<file path="config.mk">
export PLATFORM = asap7
export DESIGN_NAME = acq_cmd_scheduler
export DESIGN_NICKNAME = d
export VERILOG_FILES = /design/src/rtl/acq_pkg.sv /design/src/rtl/acq_cmd_fifo.sv /design/src/rtl/acq_cmd_scheduler.sv
export SDC_FILE = /design/constraint.sdc
export NUM_CORES = 1
export LEC_CHECK = 0
export BUFFER_PORTS_ARGS = -buffer_cell BUFx2_ASAP7_75t_R
export CORE_MARGIN = 2
export CORE_UTILIZATION = 58
export CORNER = BC
export DETAILED_ROUTE_END_ITERATION = 10
export PLACE_DENSITY_LB_ADDON = 0.15
export SLEW_MARGIN = 10
export SYNTH_ARGS = -nofsm -noshare
export SYNTH_HDL_FRONTEND = slang
export SYNTH_SLANG_ARGS = --single-unit
</file>
<file path="constraint.sdc">
# times in ps, capacitances in fF
create_clock -name clk -period 350 [get_ports clk]
set_clock_uncertainty 15 [all_clocks]
set_input_delay 17.5 -clock clk [delete_from_list [all_inputs] [get_ports clk]]
set_output_delay 17.5 -clock clk [all_outputs]
set_load 0.5 [all_outputs]
</file>
<file path="src/rtl/acq_pkg.sv">
// Shared command encodings and FSM state type for the acquisition command scheduler.
// The 1-bit queue entry encoding is also used by the readout request path.
package acq_pkg;

  localparam logic [7:0] CMD_WAVE  = 8'h77;
  localparam logic [7:0] CMD_FIR   = 8'h69;
  localparam logic [7:0] CMD_ABORT = 8'h78;

  localparam logic ACQ_WAVE = 1'b0;
  localparam logic ACQ_FIR  = 1'b1;

  typedef enum logic [1:0] {
    ST_IDLE    = 2'd0,
    ST_ACQ     = 2'd1,
    ST_HOLDOFF = 2'd2
  } acq_state_t;

endpackage

</file>
<file path="src/rtl/acq_cmd_fifo.sv">
// 1-bit synchronous FIFO with occupancy count, flush, and same-edge push/pop.
// A push while full is accepted only when a pop frees a slot on that edge.
module acq_cmd_fifo #(
  parameter int DEPTH_LOG2 = 2
) (
  input  logic                  clk,
  input  logic                  reset,
  input  logic                  flush,
  input  logic                  push,
  input  logic                  push_data,
  input  logic                  pop,
  output logic                  pop_data,
  output logic                  full,
  output logic                  empty,
  output logic [DEPTH_LOG2:0]   count
);

  localparam int DEPTH = 1 << DEPTH_LOG2;

  logic [DEPTH-1:0]      r_mem;
  logic [DEPTH_LOG2-1:0] r_wr_ptr;
  logic [DEPTH_LOG2-1:0] r_rd_ptr;
  logic [DEPTH_LOG2:0]   r_count;
  logic                  w_do_push;
  logic                  w_do_pop;

  assign empty     = (r_count == '0);
  assign full      = (r_count == (DEPTH_LOG2 + 1)'(DEPTH));
  assign count     = r_count;
  assign pop_data  = r_mem[r_rd_ptr];
  assign w_do_pop  = pop && !empty;
  assign w_do_push = push && (!full || w_do_pop);

  always_ff @(posedge clk) begin
    if (w_do_push) r_mem[r_wr_ptr] <= push_data;
  end

  always_ff @(posedge clk) begin
    if (reset || flush) begin
      r_wr_ptr <= '0;
      r_rd_ptr <= '0;
      r_count  <= '0;
    end else begin
      if (w_do_push) r_wr_ptr <= r_wr_ptr + 1'b1;
      if (w_do_pop)  r_rd_ptr <= r_rd_ptr + 1'b1;
      case ({w_do_push, w_do_pop})
        2'b10:   r_count <= r_count + 1'b1;
        2'b01:   r_count <= r_count - 1'b1;
        default: r_count <= r_count;
      endcase
    end
  end

endmodule

</file>
<file path="src/rtl/acq_cmd_scheduler.sv">
// Decodes w/i/x command bytes, queues capture requests and drives one active-low
// acquire strobe at a time, using any wavenum change as the completion handshake.
module acq_cmd_scheduler
  import acq_pkg::*;
#(
  parameter int TIMEOUT_CYCLES = 72170,
  parameter int HOLDOFF_CYCLES = 16,
  parameter int QDEPTH_LOG2    = 2
) (
  input  logic        clk,
  input  logic        reset,
  input  logic        rx_valid,
  input  logic [7:0]  rx_data,
  input  logic [15:0] wavenum,
  output logic        acquireWave,
  output logic        acquireFIR,
  output logic        busy,
  output logic [7:0]  last_cmd,
  output logic        cmd_dropped,
  output logic        unknown_cmd,
  output logic        timeout_err
);

  localparam int TW = $clog2(TIMEOUT_CYCLES);
  localparam int HW = (HOLDOFF_CYCLES > 1) ? $clog2(HOLDOFF_CYCLES) : 1;

  acq_state_t           r_state;
  logic [15:0]          r_start_wn;
  logic [TW-1:0]        r_tcnt;
  logic [HW-1:0]        r_hcnt;
  logic                 r_acq_wave;
  logic                 r_acq_fir;
  logic [7:0]           r_last_cmd;
  logic                 r_cmd_dropped;
  logic                 r_unknown;
  logic                 r_timeout;

  logic                 w_is_wave;
  logic                 w_is_fir;
  logic                 w_abort;
  logic                 w_push;
  logic                 w_pop;
  logic                 w_drop;
  logic                 w_accept;
  logic                 w_head;
  logic                 w_full;
  logic                 w_empty;
  logic [QDEPTH_LOG2:0] w_count;

  assign w_is_wave = rx_valid && (rx_data == CMD_WAVE);
  assign w_is_fir  = rx_valid && (rx_data == CMD_FIR);
  assign w_abort   = rx_valid && (rx_data == CMD_ABORT);
  assign w_push    = w_is_wave || w_is_fir;
  // An abort arriving while IDLE would pop a request that the flush is discarding.
  assign w_pop     = (r_state == ST_IDLE) && (w_count != '0) && !w_abort;
  assign w_drop    = w_push && w_full && !w_pop;
  assign w_accept  = w_abort || (w_push && !w_drop);

  acq_cmd_fifo #(.DEPTH_LOG2(QDEPTH_LOG2)) u_fifo (
    .clk       (clk),
    .reset     (reset),
    .flush     (w_abort),
    .push      (w_push),
    .push_data (w_is_fir ? ACQ_FIR : ACQ_WAVE),
    .pop       (w_pop),
    .pop_data  (w_head),
    .full      (w_full),
    .empty     (w_empty),
    .count     (w_count)
  );

  always_ff @(posedge clk) begin
    if (reset) begin
      r_state       <= ST_IDLE;
      r_start_wn    <= '0;
      r_tcnt        <= '0;
      r_hcnt        <= '0;
      r_acq_wave    <= 1'b1;
      r_acq_fir     <= 1'b1;
      r_last_cmd    <= '0;
      r_cmd_dropped <= 1'b0;
      r_unknown     <= 1'b0;
      r_timeout     <= 1'b0;
    end else begin
      r_cmd_dropped <= w_drop;
      r_unknown     <= rx_valid && !w_push && !w_abort;
      r_timeout     <= 1'b0;
      if (w_accept) r_last_cmd <= rx_data;
      case (r_state)
        ST_IDLE: begin
          if (w_pop) begin
            r_start_wn <= wavenum;
            r_tcnt     <= '0;
            r_acq_wave <= (w_head != ACQ_WAVE);
            r_acq_fir  <= (w_head != ACQ_FIR);
            r_state    <= ST_ACQ;
          end
        end
        ST_ACQ: begin
          // Completion wins over a timeout landing on the same edge.
          if (w_abort || (wavenum != r_start_wn)) begin
            r_acq_wave <= 1'b1;
            r_acq_fir  <= 1'b1;
            r_hcnt     <= '0;
            r_state    <= ST_HOLDOFF;
          end else if (r_tcnt == TW'(TIMEOUT_CYCLES - 1)) begin
            r_acq_wave <= 1'b1;
            r_acq_fir  <= 1'b1;
            r_timeout  <= 1'b1;
            r_hcnt     <= '0;
            r_state    <= ST_HOLDOFF;
          end else begin
            r_tcnt <= r_tcnt + 1'b1;
          end
        end
        ST_HOLDOFF: begin
          if (r_hcnt == HW'(HOLDOFF_CYCLES - 1)) r_state <= ST_IDLE;
          else r_hcnt <= r_hcnt + 1'b1;
        end
        default: r_state <= ST_IDLE;
      endcase
    end
  end

  assign acquireWave = r_acq_wave;
  assign acquireFIR  = r_acq_fir;
  assign busy        = (r_state != ST_IDLE) || !w_empty;
  assign last_cmd    = r_last_cmd;
  assign cmd_dropped = r_cmd_dropped;
  assign unknown_cmd = r_unknown;
  assign timeout_err = r_timeout;

endmodule
</file>
; ---- Word level (Yosys, flattened, before mapping)
; Index checks and enable logic that the tools add are counted.
[word_totals]
output_inout_bits = 14
reg_bits = 63
wordCells = 107
inputBits = 27
[op_classes]
n_bitwise = 2
magnitude_cmp = 3
n_mux = 27
reduce_logical = 38
addsub = 6
eq_ne = 17
[op_table]
columns = cell, n
row1 = 17-bit 2-to-1 mux, 3
row2 = 17-bit one-hot mux with 2 select lines, 1
row3 = 8-bit by 7-bit == test with 1-bit output (second input constant), 3
row4 = 17-bit by 1-bit adder with 17-bit output (second input constant), 1
row5 = 17-bit == test (second input constant), 1
row6 = 16-bit != test, 1
row7 = 1-bit logical AND, 13
row8 = 4-bit 2-to-1 mux, 3
row9 = 3-bit AND reduction, 3
row10 = 1-bit 2-to-1 mux, 8
row11 = 2-bit 2-to-1 mux, 4
row12 = 2-bit != test (second input constant), 4
row13 = 4-bit one-hot mux with 2 select lines, 1
row14 = 2-bit nonzero test, 4
row15 = 1-bit logical NOT, 6
row16 = 1-bit logical OR, 6
row17 = 2-bit by 3-bit < comparator with 1-bit output (second input constant), 2
row18 = 2-bit one-hot mux with 3 select lines, 1
row19 = 3-bit one-hot mux with 2 select lines, 1
row20 = 2-bit by 1-bit adder with 2-bit output (second input constant), 2
row21 = 4-bit by 1-bit adder with 4-bit output (second input constant), 1
row22 = 4-bit bitwise mux, 1
row23 = 2-bit by 1-bit == test with 1-bit output (second input constant), 2
row24 = 2-bit == test (second input constant), 2
row25 = other kinds (17), 19

; ---- Longest topological paths before layout
; Gate-level depths: netlist of the first run.
[logic_depth]
ltp_word = 9
depth_mapped = 10
depth_no_buf = 7

; ---- By module
; Synthesis of the first run repeated with hierarchy kept, for this count alone.
[hier_totals]
hier_cells = 374
hier_area_um2 = 47.997
[modules_own_cells]
columns = module, instances, seq_area_each_um2, area_per_inst_um2, cells_per_inst
row1 = acq_cmd_scheduler, 1, 15.163, 38.316, 296
row2 = acq_cmd_fifo, 1, 3.208, 9.681, 78

; ---- Least setup slack after synthesis of the first run
; OpenSTA, ideal clock, no wires.
[synth_timing]
kind = register to register
from = register r_start_wn[12]
to = register r_tcnt[9]
synth_period_minus_slack_ps = 252.9
path_stages_with_launch = 10
setup_ps = 15.2
arrival_ps = 222.7
path_buffers = 2
setup_slack_ps = 97.1
required_ps = 319.8
path_cell_list = DFFHQNx1 XNOR2x1 OR4x1 OR4x1 OR4x1 BUFx6f AO21x2 BUFx6f OAI21x1 AND3x2
[synth_via]
elab_chain_len = 4
[synth_lines]
columns = item, line
row1 = "start, declared", acq_cmd_scheduler.sv:28  ; logic [15:0] r_start_wn;
row2 = "start signal, assigned", acq_cmd_scheduler.sv:92  ; r_start_wn <= wavenum;
row3 = 16-bit != test, acq_cmd_scheduler.sv:101  ; if (w_abort || (wavenum != r_start_wn)) begin
row4 = 1-bit logical OR, acq_cmd_scheduler.sv:101
row5 = 2-bit != test (no line), n/a
row6 = 4-bit AND reduction (no line), n/a
row7 = "end signal, assigned", acq_cmd_scheduler.sv:113  ; r_tcnt <= r_tcnt + 1'b1;
row8 = "end, declared", acq_cmd_scheduler.sv:29  ; logic [TW-1:0] r_tcnt;
; No other way between the ends.
; A chain may end at the register's enable or synchronous reset.

; ---- Worst setup path after layout of the first run
[layout_timing]
from = register r_start_wn[12]
to = register r_tcnt[16]
; Same word-level chain as after synthesis.

==> reports/qor.csv, run 1 <==
metric,value,unit
path_max_fanout,11,
path_class,flop to flop,
grt_pass1_wl,1.36,mm
synth_warnings,1,
h-tree-depth,3,
grt_max_degree,34,
portBuffers,40,
clkTransAtPathRegs,28,ps
vias,3233,
synth_top_area_share,40.3,%
end_kind,flop,
period_share,78.0,%
start_util,59.9,%
core,76.0,um^2
gr-total-overflow,0,
required,374,ps
clock-root-buffer,BUFx2,
route.detailed.drc,0,
dieHeight,12.9,um
pin_count,41,
m4_length,71,um
nFillCells,375,
firstDrtPassIters,4,
clk_path_buf_depth,2,
async_flop_share,0,%
seq_area_frac_synth,40.3,%
wirelength,828,um
wl_m3,399,um
ys_types,31,
cts_tree,done,
antenna_left,0,
synthesis.area,45.5,um^2
die_x,12.9,um
place_ws,77.1,ps
report.final.slew_viol_count,0,
ys_ff_latch,63,
numCtsBuffers,9,
fmax,3660,MHz
power,0.00118,W
start_kind,flop,
critPathArrivalTime,297,ps
avgRoutedWirePerCell,1.63,um
drv_cap,0,
drive_above_1_share,45.5,%
final_nets,466,
syn_inst,342,
m2_length,326,um
peakVddDrop,0.00832,V
finalCriticalPeriod,273,ps
yosys.area.top_type,DFFHQNx1,
syn_avg_cell_area,0.133,um^2
routabilityCongestion,0.561,
timing.slew.headroom,76.0,%
cts_setup_buffers,0,
synth.net_count,369,
clock-sinks,63,
fp-row-count,32,
final-seq-area,18.4,um^2
setup_tns,0,ps
num_antenna_cells,0,
synth_ff_type,DFFHQNx1,
status,finished clean,
grt_use_total,6.23,%
fin_ws,77.0,ps
hp-class,input pin to flop,
setup_violations,0,
final_common_cell,BUFx2,
cellPowerDensity,21400,nW/um^2
area_delta_synth_final,21.4,%
hpwl,569,um
drtIter0Drc,105,
hold_viol,0,
layout_common_cells,"BUFx2, DFFHQNx1, INVx1",
leakage,34.8,nW
viasPerCell,6.36,
grt_setup_unrepaired,no,
worst_pin_slew,76.6,ps
clk_latency,47,ps
die_area,165,um^2
grt_pass1_vias,3012,
multi_input_area,23.9,um^2
synthTopCellsByArea,"DFFHQNx1, OA211x2, NAND2x1, OAI21x1, INVx1",
holdWs,5.06,ps
==> Yosys cell counts, drive strengths merged, types with 9 or more instances <==
master	n
AND3	14
AND2	14
OR4	10
OA211	33
BUF	17
DFFHQN	63
INV	37
OAI21	18
OA21	9
NAND2	36
XNOR2	18
NOR2	13
AO21	11
OR3	18
==> routing by layer <==
metal / part of all wire, % / global-route usage (%) / vias to the layer above
M3: 48 / 12.2 / 137
M2: 39 / 13.1 / 1712
M6: 0 / 0 / 0
M5: 3.6 / 2.12 / 0
M4: 8.6 / 3.03 / 27
M1: - / - / 1357
M7: 0 / 0 / -
==> path summary, 6_finish.rpt <==
path                                    start                   endpoint  slack (ps)  cells past startpoint
setup / recovery  r_start_wn[12]$_SDFFE_PP0P_    r_tcnt[16]$_SDFFE_PP0P_          77                      7
hold reg to reg      last_cmd[5]$_SDFFE_PP0P_   last_cmd[5]$_SDFFE_PP0P_          22                      1
hold / removal                     rx_data[0]  u_fifo.r_mem[0]$_DFFE_PP_           5                      4
setup reg to reg  r_start_wn[12]$_SDFFE_PP0P_    r_tcnt[16]$_SDFFE_PP0P_          77                      7
==> repair_timing <==
item                                   CTS  global route
resized for setup                        0             0
endpoints found under the hold margin   31             2
hold buffers                            59             2
==> cell families after synthesis <==
family | synth area share, %
simple gates | 25.0
compound gates | 20.2
flops | 40.3
buf+inv | 7.14
xor+xnor | 7.30
==> sequential cells by signal, indices dropped and copies added, names as in the netlist <==
| signal | count |
|---|---|
| u_fifo.r_mem | 4 |
| acquireFIR | 1 |
| r_state | 2 |
| cmd_dropped | 1 |
| r_hcnt | 4 |
| u_fifo.r_wr_ptr | 2 |
| u_fifo.r_rd_ptr | 2 |
| last_cmd | 8 |
| u_fifo.count | 3 |
| r_tcnt | 17 |
| acquireWave | 1 |
| unknown_cmd | 1 |
| r_start_wn | 16 |
| timeout_err | 1 |
==> metrics by stage <==
| step | cell area, um^2 | util, % | cells |
|---|---|---|---|
| 4_1_cts | 55.2 | 72.5 | 506 |
| 3_3_place_gp | 48.9 | 64.3 | 431 |
| 3_5_place_dp | 48.9 | 64.3 | 431 |
| 2_1_floorplan | 45.5 | - | 342 |
| 6_report | 55.3 | 72.7 | 508 |
| 5_1_grt | 55.3 | 72.7 | 508 |
==> layout make-up <==
class	instances	area share, %
sequential	63	33.2
multi-input combinational	225	43.3
tap	64	3.37
inverter	37	2.93
timing repair buffer	103	13.6
clock inverter	4	0.685
clock buffer	12	2.90
==> worst max-delay path: stages (launching register included) <==
cell and delay (ps):
DFFHQNx1 48, XNOR2x1 19, OR4x1 27, OR4x1 31
OR4x1 44, AO21x2 39, OR4x1 31, NAND2x1 8
==> where the power goes <==
group	leakage, nW	internal, W	total [W]	switching (W)
registers	10.1	0.000377	0.000438	0.0000614
logic	23.0	0.000278	0.000508	0.000230
clock network	1.64	0.000122	0.000237	0.000114
total	34.8	0.000777	0.00118	0.000405
(Power assumes the default switching activity.)
==> run 2: changes to the inputs <==
CORE_UTILIZATION = 53   (was 58)
clock period = 250 ps   (was 350 ps; I/O delays follow)
==> reports/qor.csv, run 2 (synthesis results as in run 1) <==
metric,value,unit,change
avgRoutedWirePerCell,1.58,um,was 1.63 um
grt_use_total,6.04,%,was 6.23%
route.detailed.drc,0,,unchanged
core,81.8,um^2,was 76.0 um^2
clock-sinks,63,,unchanged
portBuffers,40,,unchanged
hpwl,602,um,was 569 um
crit_top_cell,OR4x1,,unchanged
drtIter0Drc,81,,was 105
crit_buf_inv,0,,unchanged
peakVddDrop,0.00840,V,was 0.00832 V
antenna_left,0,,unchanged
status,"finished, violations left",,was finished clean
final_area,58.9,um^2,was 55.3 um^2
path_max_fanout,8,,was 11
num_antenna_cells,0,,unchanged
cellPowerDensity,30200,nW/um^2,"was 21,400 nW/um^2"
h-tree-depth,3,,unchanged
grt_setup_unrepaired,yes,,was no
end_kind,flop,,unchanged
fmax,3990,MHz,was 3660 MHz
fin_ws,-0.844,ps,was 77.0 ps
final_common_cell,BUFx2,,unchanged
report.final.slew_viol_count,0,,unchanged
worst_pin_slew,48.6,ps,was 76.6 ps
path_class,flop to flop,,unchanged
required,273,ps,was 374 ps
dieHeight,13.3,um,was 12.9 um
setup_tns,-0.844,ps,was 0 ps
clk_path_buf_depth,2,,unchanged
fp-row-count,33,,was 32
grt_pass1_vias,3246,,"was 3,012"
final-seq-area,18.4,um^2,about the same
regMostFlops,r_tcnt,,unchanged
finalCriticalPeriod,251,ps,was 273 ps
pin_count,41,,unchanged
start_util,55.7,%,was 59.9%
worstPathCellList,XNOR2x1 > OR4x1 > OR4x1 > OR4x1 > AO21x2 > OR4x1 > NAND2x1,,unchanged
crit_family,simple AND/OR/NAND/NOR gates,,unchanged
gr-total-overflow,0,,unchanged
placed_cell_area,51.9,um^2,was 48.9 um^2
die_x,13.3,um,was 12.9 um
routabilityCongestion,0.548,,was 0.561
firstDrtPassIters,4,,unchanged
area_delta_synth_final,29.4,%,was 21.4%
multi_input_area,24.0,um^2,was 23.9 um^2
nFillCells,429,,was 375
leakage,40.1,nW,was 34.8 nW
hold_viol,0,,unchanged
layout_common_cells,"BUFx2, DFFHQNx1, INVx1",,unchanged
critPathMaxStageDelay,45,ps,was 48 ps
violations,negative setup slack,,
vias,3437,,"was 3,233"
drive_above_1_share,49.9,%,was 45.5%
final_nets,503,,was 466
largest_register_ffs,17,,unchanged
drv_cap,0,,unchanged
critPathSlowestCell,DFFHQNx1,,unchanged
grt_pass1_wl,1.45,mm,was 1.36 mm
clkTransAtPathRegs,26,ps,was 28 ps
rrSetupSlack,-0.8,ps,was 77 ps
die_area,176,um^2,was 165 um^2
grt_max_degree,32,,was 34
period_share,100,%,was 78.0%
hp-class,input pin to flop,,unchanged
clk_latency,46,ps,was 47 ps
setup_violations,1,,was 0
critPathArrivalTime,274,ps,was 297 ps
numCtsBuffers,9,,unchanged
start_kind,flop,,unchanged
cts_tree,done,,unchanged
viasPerCell,6.28,,was 6.36
wirelength,865,um,was 828 um
clock-root-buffer,BUFx2,,unchanged
timing.slew.headroom,84.8,%,was 76.0%
==> run 2: cell types whose count changed in the layout (fill, tap and decap cells not counted), sizes merged <==
cell and delta:
BUF +39, INV -2
==> run 2: final timing paths <==
kind                                            startpoint                        to  depth (start not counted)
worst max-delay path            r_start_wn[0]$_SDFFE_PP0P_   r_tcnt[16]$_SDFFE_PP0P_                          7
worst min-delay path                            rx_data[3]  last_cmd[1]$_SDFFE_PP0P_                          5
worst max register to register  r_start_wn[0]$_SDFFE_PP0P_   r_tcnt[16]$_SDFFE_PP0P_                          7
worst min register to register    last_cmd[6]$_SDFFE_PP0P_  last_cmd[6]$_SDFFE_PP0P_                          1
==> run 2: final cells by class <==
class	instances	area share, %
Clock buffer	14	3.39
Sequential cell	63	31.2
Multi-Input combinational cell	225	40.6
Clock inverter	2	0.247
Inverter	37	2.75
Tap cell	66	3.26
Timing Repair Buffer	140	18.5
==> run 2: per-stage QoR <==
| stage | power, W | hold slack, ps | instances | setup WS, ps | utilization [%] |
|---|---|---|---|---|---|
| 4_1_cts | 0.00176 | 0.101 | 543 | -0.587 | 71.6 |
| 5_1_grt | 0.00184 | 0.919 | 547 | -6.42 | 72.1 |
| 2_1_floorplan | 0.00124 | -3.04 | 342 | -2.20 | - |
| 6_report | 0.00178 | 0.667 | 547 | -0.844 | 72.1 |
| 3_5_place_dp | 0.00135 | 11.7 | 465 | -1.79 | 63.5 |
| 3_3_place_gp | 0.00134 | 12.1 | 465 | 0.0965 | 63.5 |
==> run 2: worst register-to-register path: stages, from the launching register on <==
cell and delay [ps]:
DFFHQNx1 45, XNOR2x1 18, OR4x1 27, OR4x1 29, OR4x1 35, AO21x2 34
OR4x1 31, NAND2x1 8
==> run 2: routing by layer <==
| metal | GRT usage, % | share of wire, % | wire length (um) |
|---|---|---|---|
| M2 | 12.8 | 38 | 328 |
| M3 | 12.2 | 50 | 432 |
| M4 | 2.14 | 8.4 | 73 |
| M5 | 2.12 | 3.5 | 30 |
| M6 | 0 | 0 | 0 |
| M7 | 0 | 0 | 0 |
==> run 2: power by group <==
part	internal, W	switching (W)
combinational	0.000468	0.000356
clock	0.000204	0.000149
sequential	0.000527	0.0000767
total	0.00120	0.000582
==> run 2: repair_timing <==
item	in CTS	in global routing
pin swaps	1	9
setup endpoints to repair	1	11
setup buffers	0	3
resized for setup	0	1
endpoints found under the hold margin	35	1
hold buffers	62	1
==> run 3: changes to the inputs <==
BUFFER_PORTS_ARGS = -buffer_cell BUFx3_ASAP7_75t_R   (was -buffer_cell BUFx2_ASAP7_75t_R)
==> reports/qor.csv, run 3 (synthesis results as in run 1) <==
metric,value,unit,change
drv_cap,0,,unchanged
worst_pin_slew,85.7,ps,was 48.6 ps
avgRoutedWirePerCell,1.59,um,was 1.58 um
clock-sinks,63,,unchanged
grt_pass1_vias,3335,,"was 3,246"
required,278,ps,was 273 ps
reg2reg_from,r_start_wn[2]$_SDFFE_PP0P_,,was r_start_wn[0]$_SDFFE_PP0P_
grt_max_degree,34,,was 32
cellPowerDensity,28500,nW/um^2,"was 30,200 nW/um^2"
core,81.8,um^2,unchanged
r2r-end,acquireWave$_SDFFE_PP1P_,,was r_tcnt[16]$_SDFFE_PP0P_
h-tree-depth,3,,unchanged
grt_pass1_wl,1.45,mm,about the same
final_nets,505,,was 503
num_antenna_cells,0,,unchanged
period_share,101,%,was 100%
drive_above_1_share,50.3,%,was 49.9%
viasPerCell,6.26,,was 6.28
holdWs,1.01,ps,was 0.667 ps
grt_setup_unrepaired,yes,,unchanged
setup_tns,-2.04,ps,was -0.844 ps
critPathArrivalTime,280,ps,was 274 ps
fin_ws,-1.36,ps,was -0.844 ps
regMostFlops,r_tcnt,,unchanged
final_common_cell,BUFx2,,unchanged
largest_register_ffs,17,,unchanged
dp_cells,463,,was 465
path_max_fanout,6,,was 8
route.detailed.drc,0,,unchanged
cts_tree,done,,unchanged
hpwl,595,um,was 602 um
reg2reg_depth,7,,unchanged
clock-root-buffer,BUFx2,,unchanged
start_util,55.7,%,unchanged
grt_use_total,6.05,%,was 6.04%
layout_common_cells,"BUFx2, BUFx3, DFFHQNx1",,"was BUFx2, DFFHQNx1, INVx1"
hold_viol,0,,unchanged
cp-endpoint,acquireWave$_SDFFE_PP1P_,,was r_tcnt[16]$_SDFFE_PP0P_
violations,negative setup slack,,unchanged
drtIter0Drc,48,,was 81
wirelength,874,um,was 865 um
clk_latency,46,ps,about the same
peakVddDrop,0.00960,V,was 0.00840 V
report.final.slew_viol_count,0,,unchanged
die_x,13.3,um,unchanged
fp-row-count,33,,unchanged
rrSetupSlack,-1,ps,was -0.8 ps
clk_path_buf_depth,2,,unchanged
status,"finished, violations left",,unchanged
routabilityCongestion,0.537,,was 0.548
die_area,176,um^2,unchanged
fmax,3980,MHz,was 3990 MHz
area_delta_synth_final,29.6,%,was 29.4%
timing.slew.headroom,73.2,%,was 84.8%
numCtsBuffers,9,,unchanged
pin_count,41,,unchanged
vias,3434,,"was 3,437"
fin_cells,549,,was 547
firstDrtPassIters,4,,unchanged
clkTransAtPathRegs,24,ps,was 26 ps
crit_path_start,r_start_wn[2]$_SDFFE_PP0P_,,was r_start_wn[0]$_SDFFE_PP0P_
portBuffers,40,,unchanged
gr-total-overflow,0,,unchanged
antenna_left,0,,unchanged
path_class,flop to flop,,unchanged
setup_violations,2,,was 1
dieHeight,13.3,um,unchanged
start_kind,flop,,unchanged
hold-path-cell-count,4,,was 5
finalCriticalPeriod,251,ps,about the same
hp-class,input pin to flop,,unchanged
end_kind,flop,,unchanged
worstHoldStart,rx_data[5],,was rx_data[3]
leakage,40.8,nW,was 40.1 nW
place_ws,-0.115,ps,was -1.79 ps
-- run 3: cell types whose count changed in the layout (fill, tap and decap cells not counted) --
| cell | previous run | this run |
|---|---|---|
| BUFx2 | 112 | 75 |
| AND2x4 | 0 | 1 |
| BUFx24 | 2 | 0 |
| OR4x2 | 0 | 1 |
| BUFx3 | 34 | 73 |
| AO21x2 | 1 | 2 |
| OR4x1 | 10 | 9 |
-- run 3: power breakdown --
group / switching [W] / total, W / leakage, nW / internal, W
sequential: 0.0000756 / 0.000603 / 10.1 / 0.000527
combinational: 0.000355 / 0.000832 / 29.7 / 0.000478
clock: 0.000139 / 0.000246 / 0.979 / 0.000108
total: 0.000569 / 0.00168 / 40.8 / 0.00111
-- run 3: worst max-delay path, stage by stage, from the launching register on --
cell      delay [ps]
DFFHQNx1          45
XNOR2x1           18
OR4x1             27
OR5x1             31
OR4x2             39
BUFx6f            18
OA211x2           26
OA33x2            28
-- run 3: routing by layer --
layer / share of wire (%) / track usage [%] / up-vias / wire length (um)
M1: - / - / 1438 / -
M2: 37 / 12.6 / 1769 / 326
M3: 48 / 12.0 / 184 / 420
M4: 10 / 2.49 / 43 / 87
M5: 4.6 / 2.33 / 0 / 40
M6: 0 / 0 / 0 / 0
M7: 0 / 0.0649 / - / 0
-- run 3: layout make-up --
class | instances | area (um^2)
multi-input combinational | 227 | 24.2
clock buffer | 14 | 1.27
inverter | 37 | 1.62
clock inverter | 2 | 0.146
timing repair buffer | 140 | 11.5
sequential | 63 | 18.4
tap | 66 | 1.92
fill | 451 | 22.7
-- run 3: timing repair --
item | in CTS | in global routing
hold endpoints to repair | 35 | 0
hold buffers | 64 | 0
gates resized for setup | 0 | 4
setup buffers | 0 | 4
endpoints found under the setup margin | 0 | 13
-- run 3: metrics by stage --
stage / total power (W) / cell area [um^2] / utilization (%)
finish: 0.00168 / 59.0 / 72.2
global route: 0.00174 / 59.0 / 72.2
CTS: 0.00165 / 58.3 / 71.3
detailed placement: 0.00134 / 52.3 / 63.9
global placement: 0.00134 / 52.3 / 63.9
floorplan: 0.00124 / 45.6 / -
-- run 3: how the worst min path moves through the flow --
| stage | to | slack, ps |
|---|---|---|
| finish | u_fifo.r_mem[0]$_DFFE_PP_ | 1 |
| global route | u_fifo.r_mem[0]$_DFFE_PP_ | 0.4 |
| CTS | u_fifo.r_mem[0]$_DFFE_PP_ | 0.4 |
| detailed placement | unknown_cmd$_SDFF_PP0_ | 10 |
| global placement | unknown_cmd$_SDFF_PP0_ | 10 |
| floorplan | unknown_cmd$_SDFF_PP0_ | -3 |
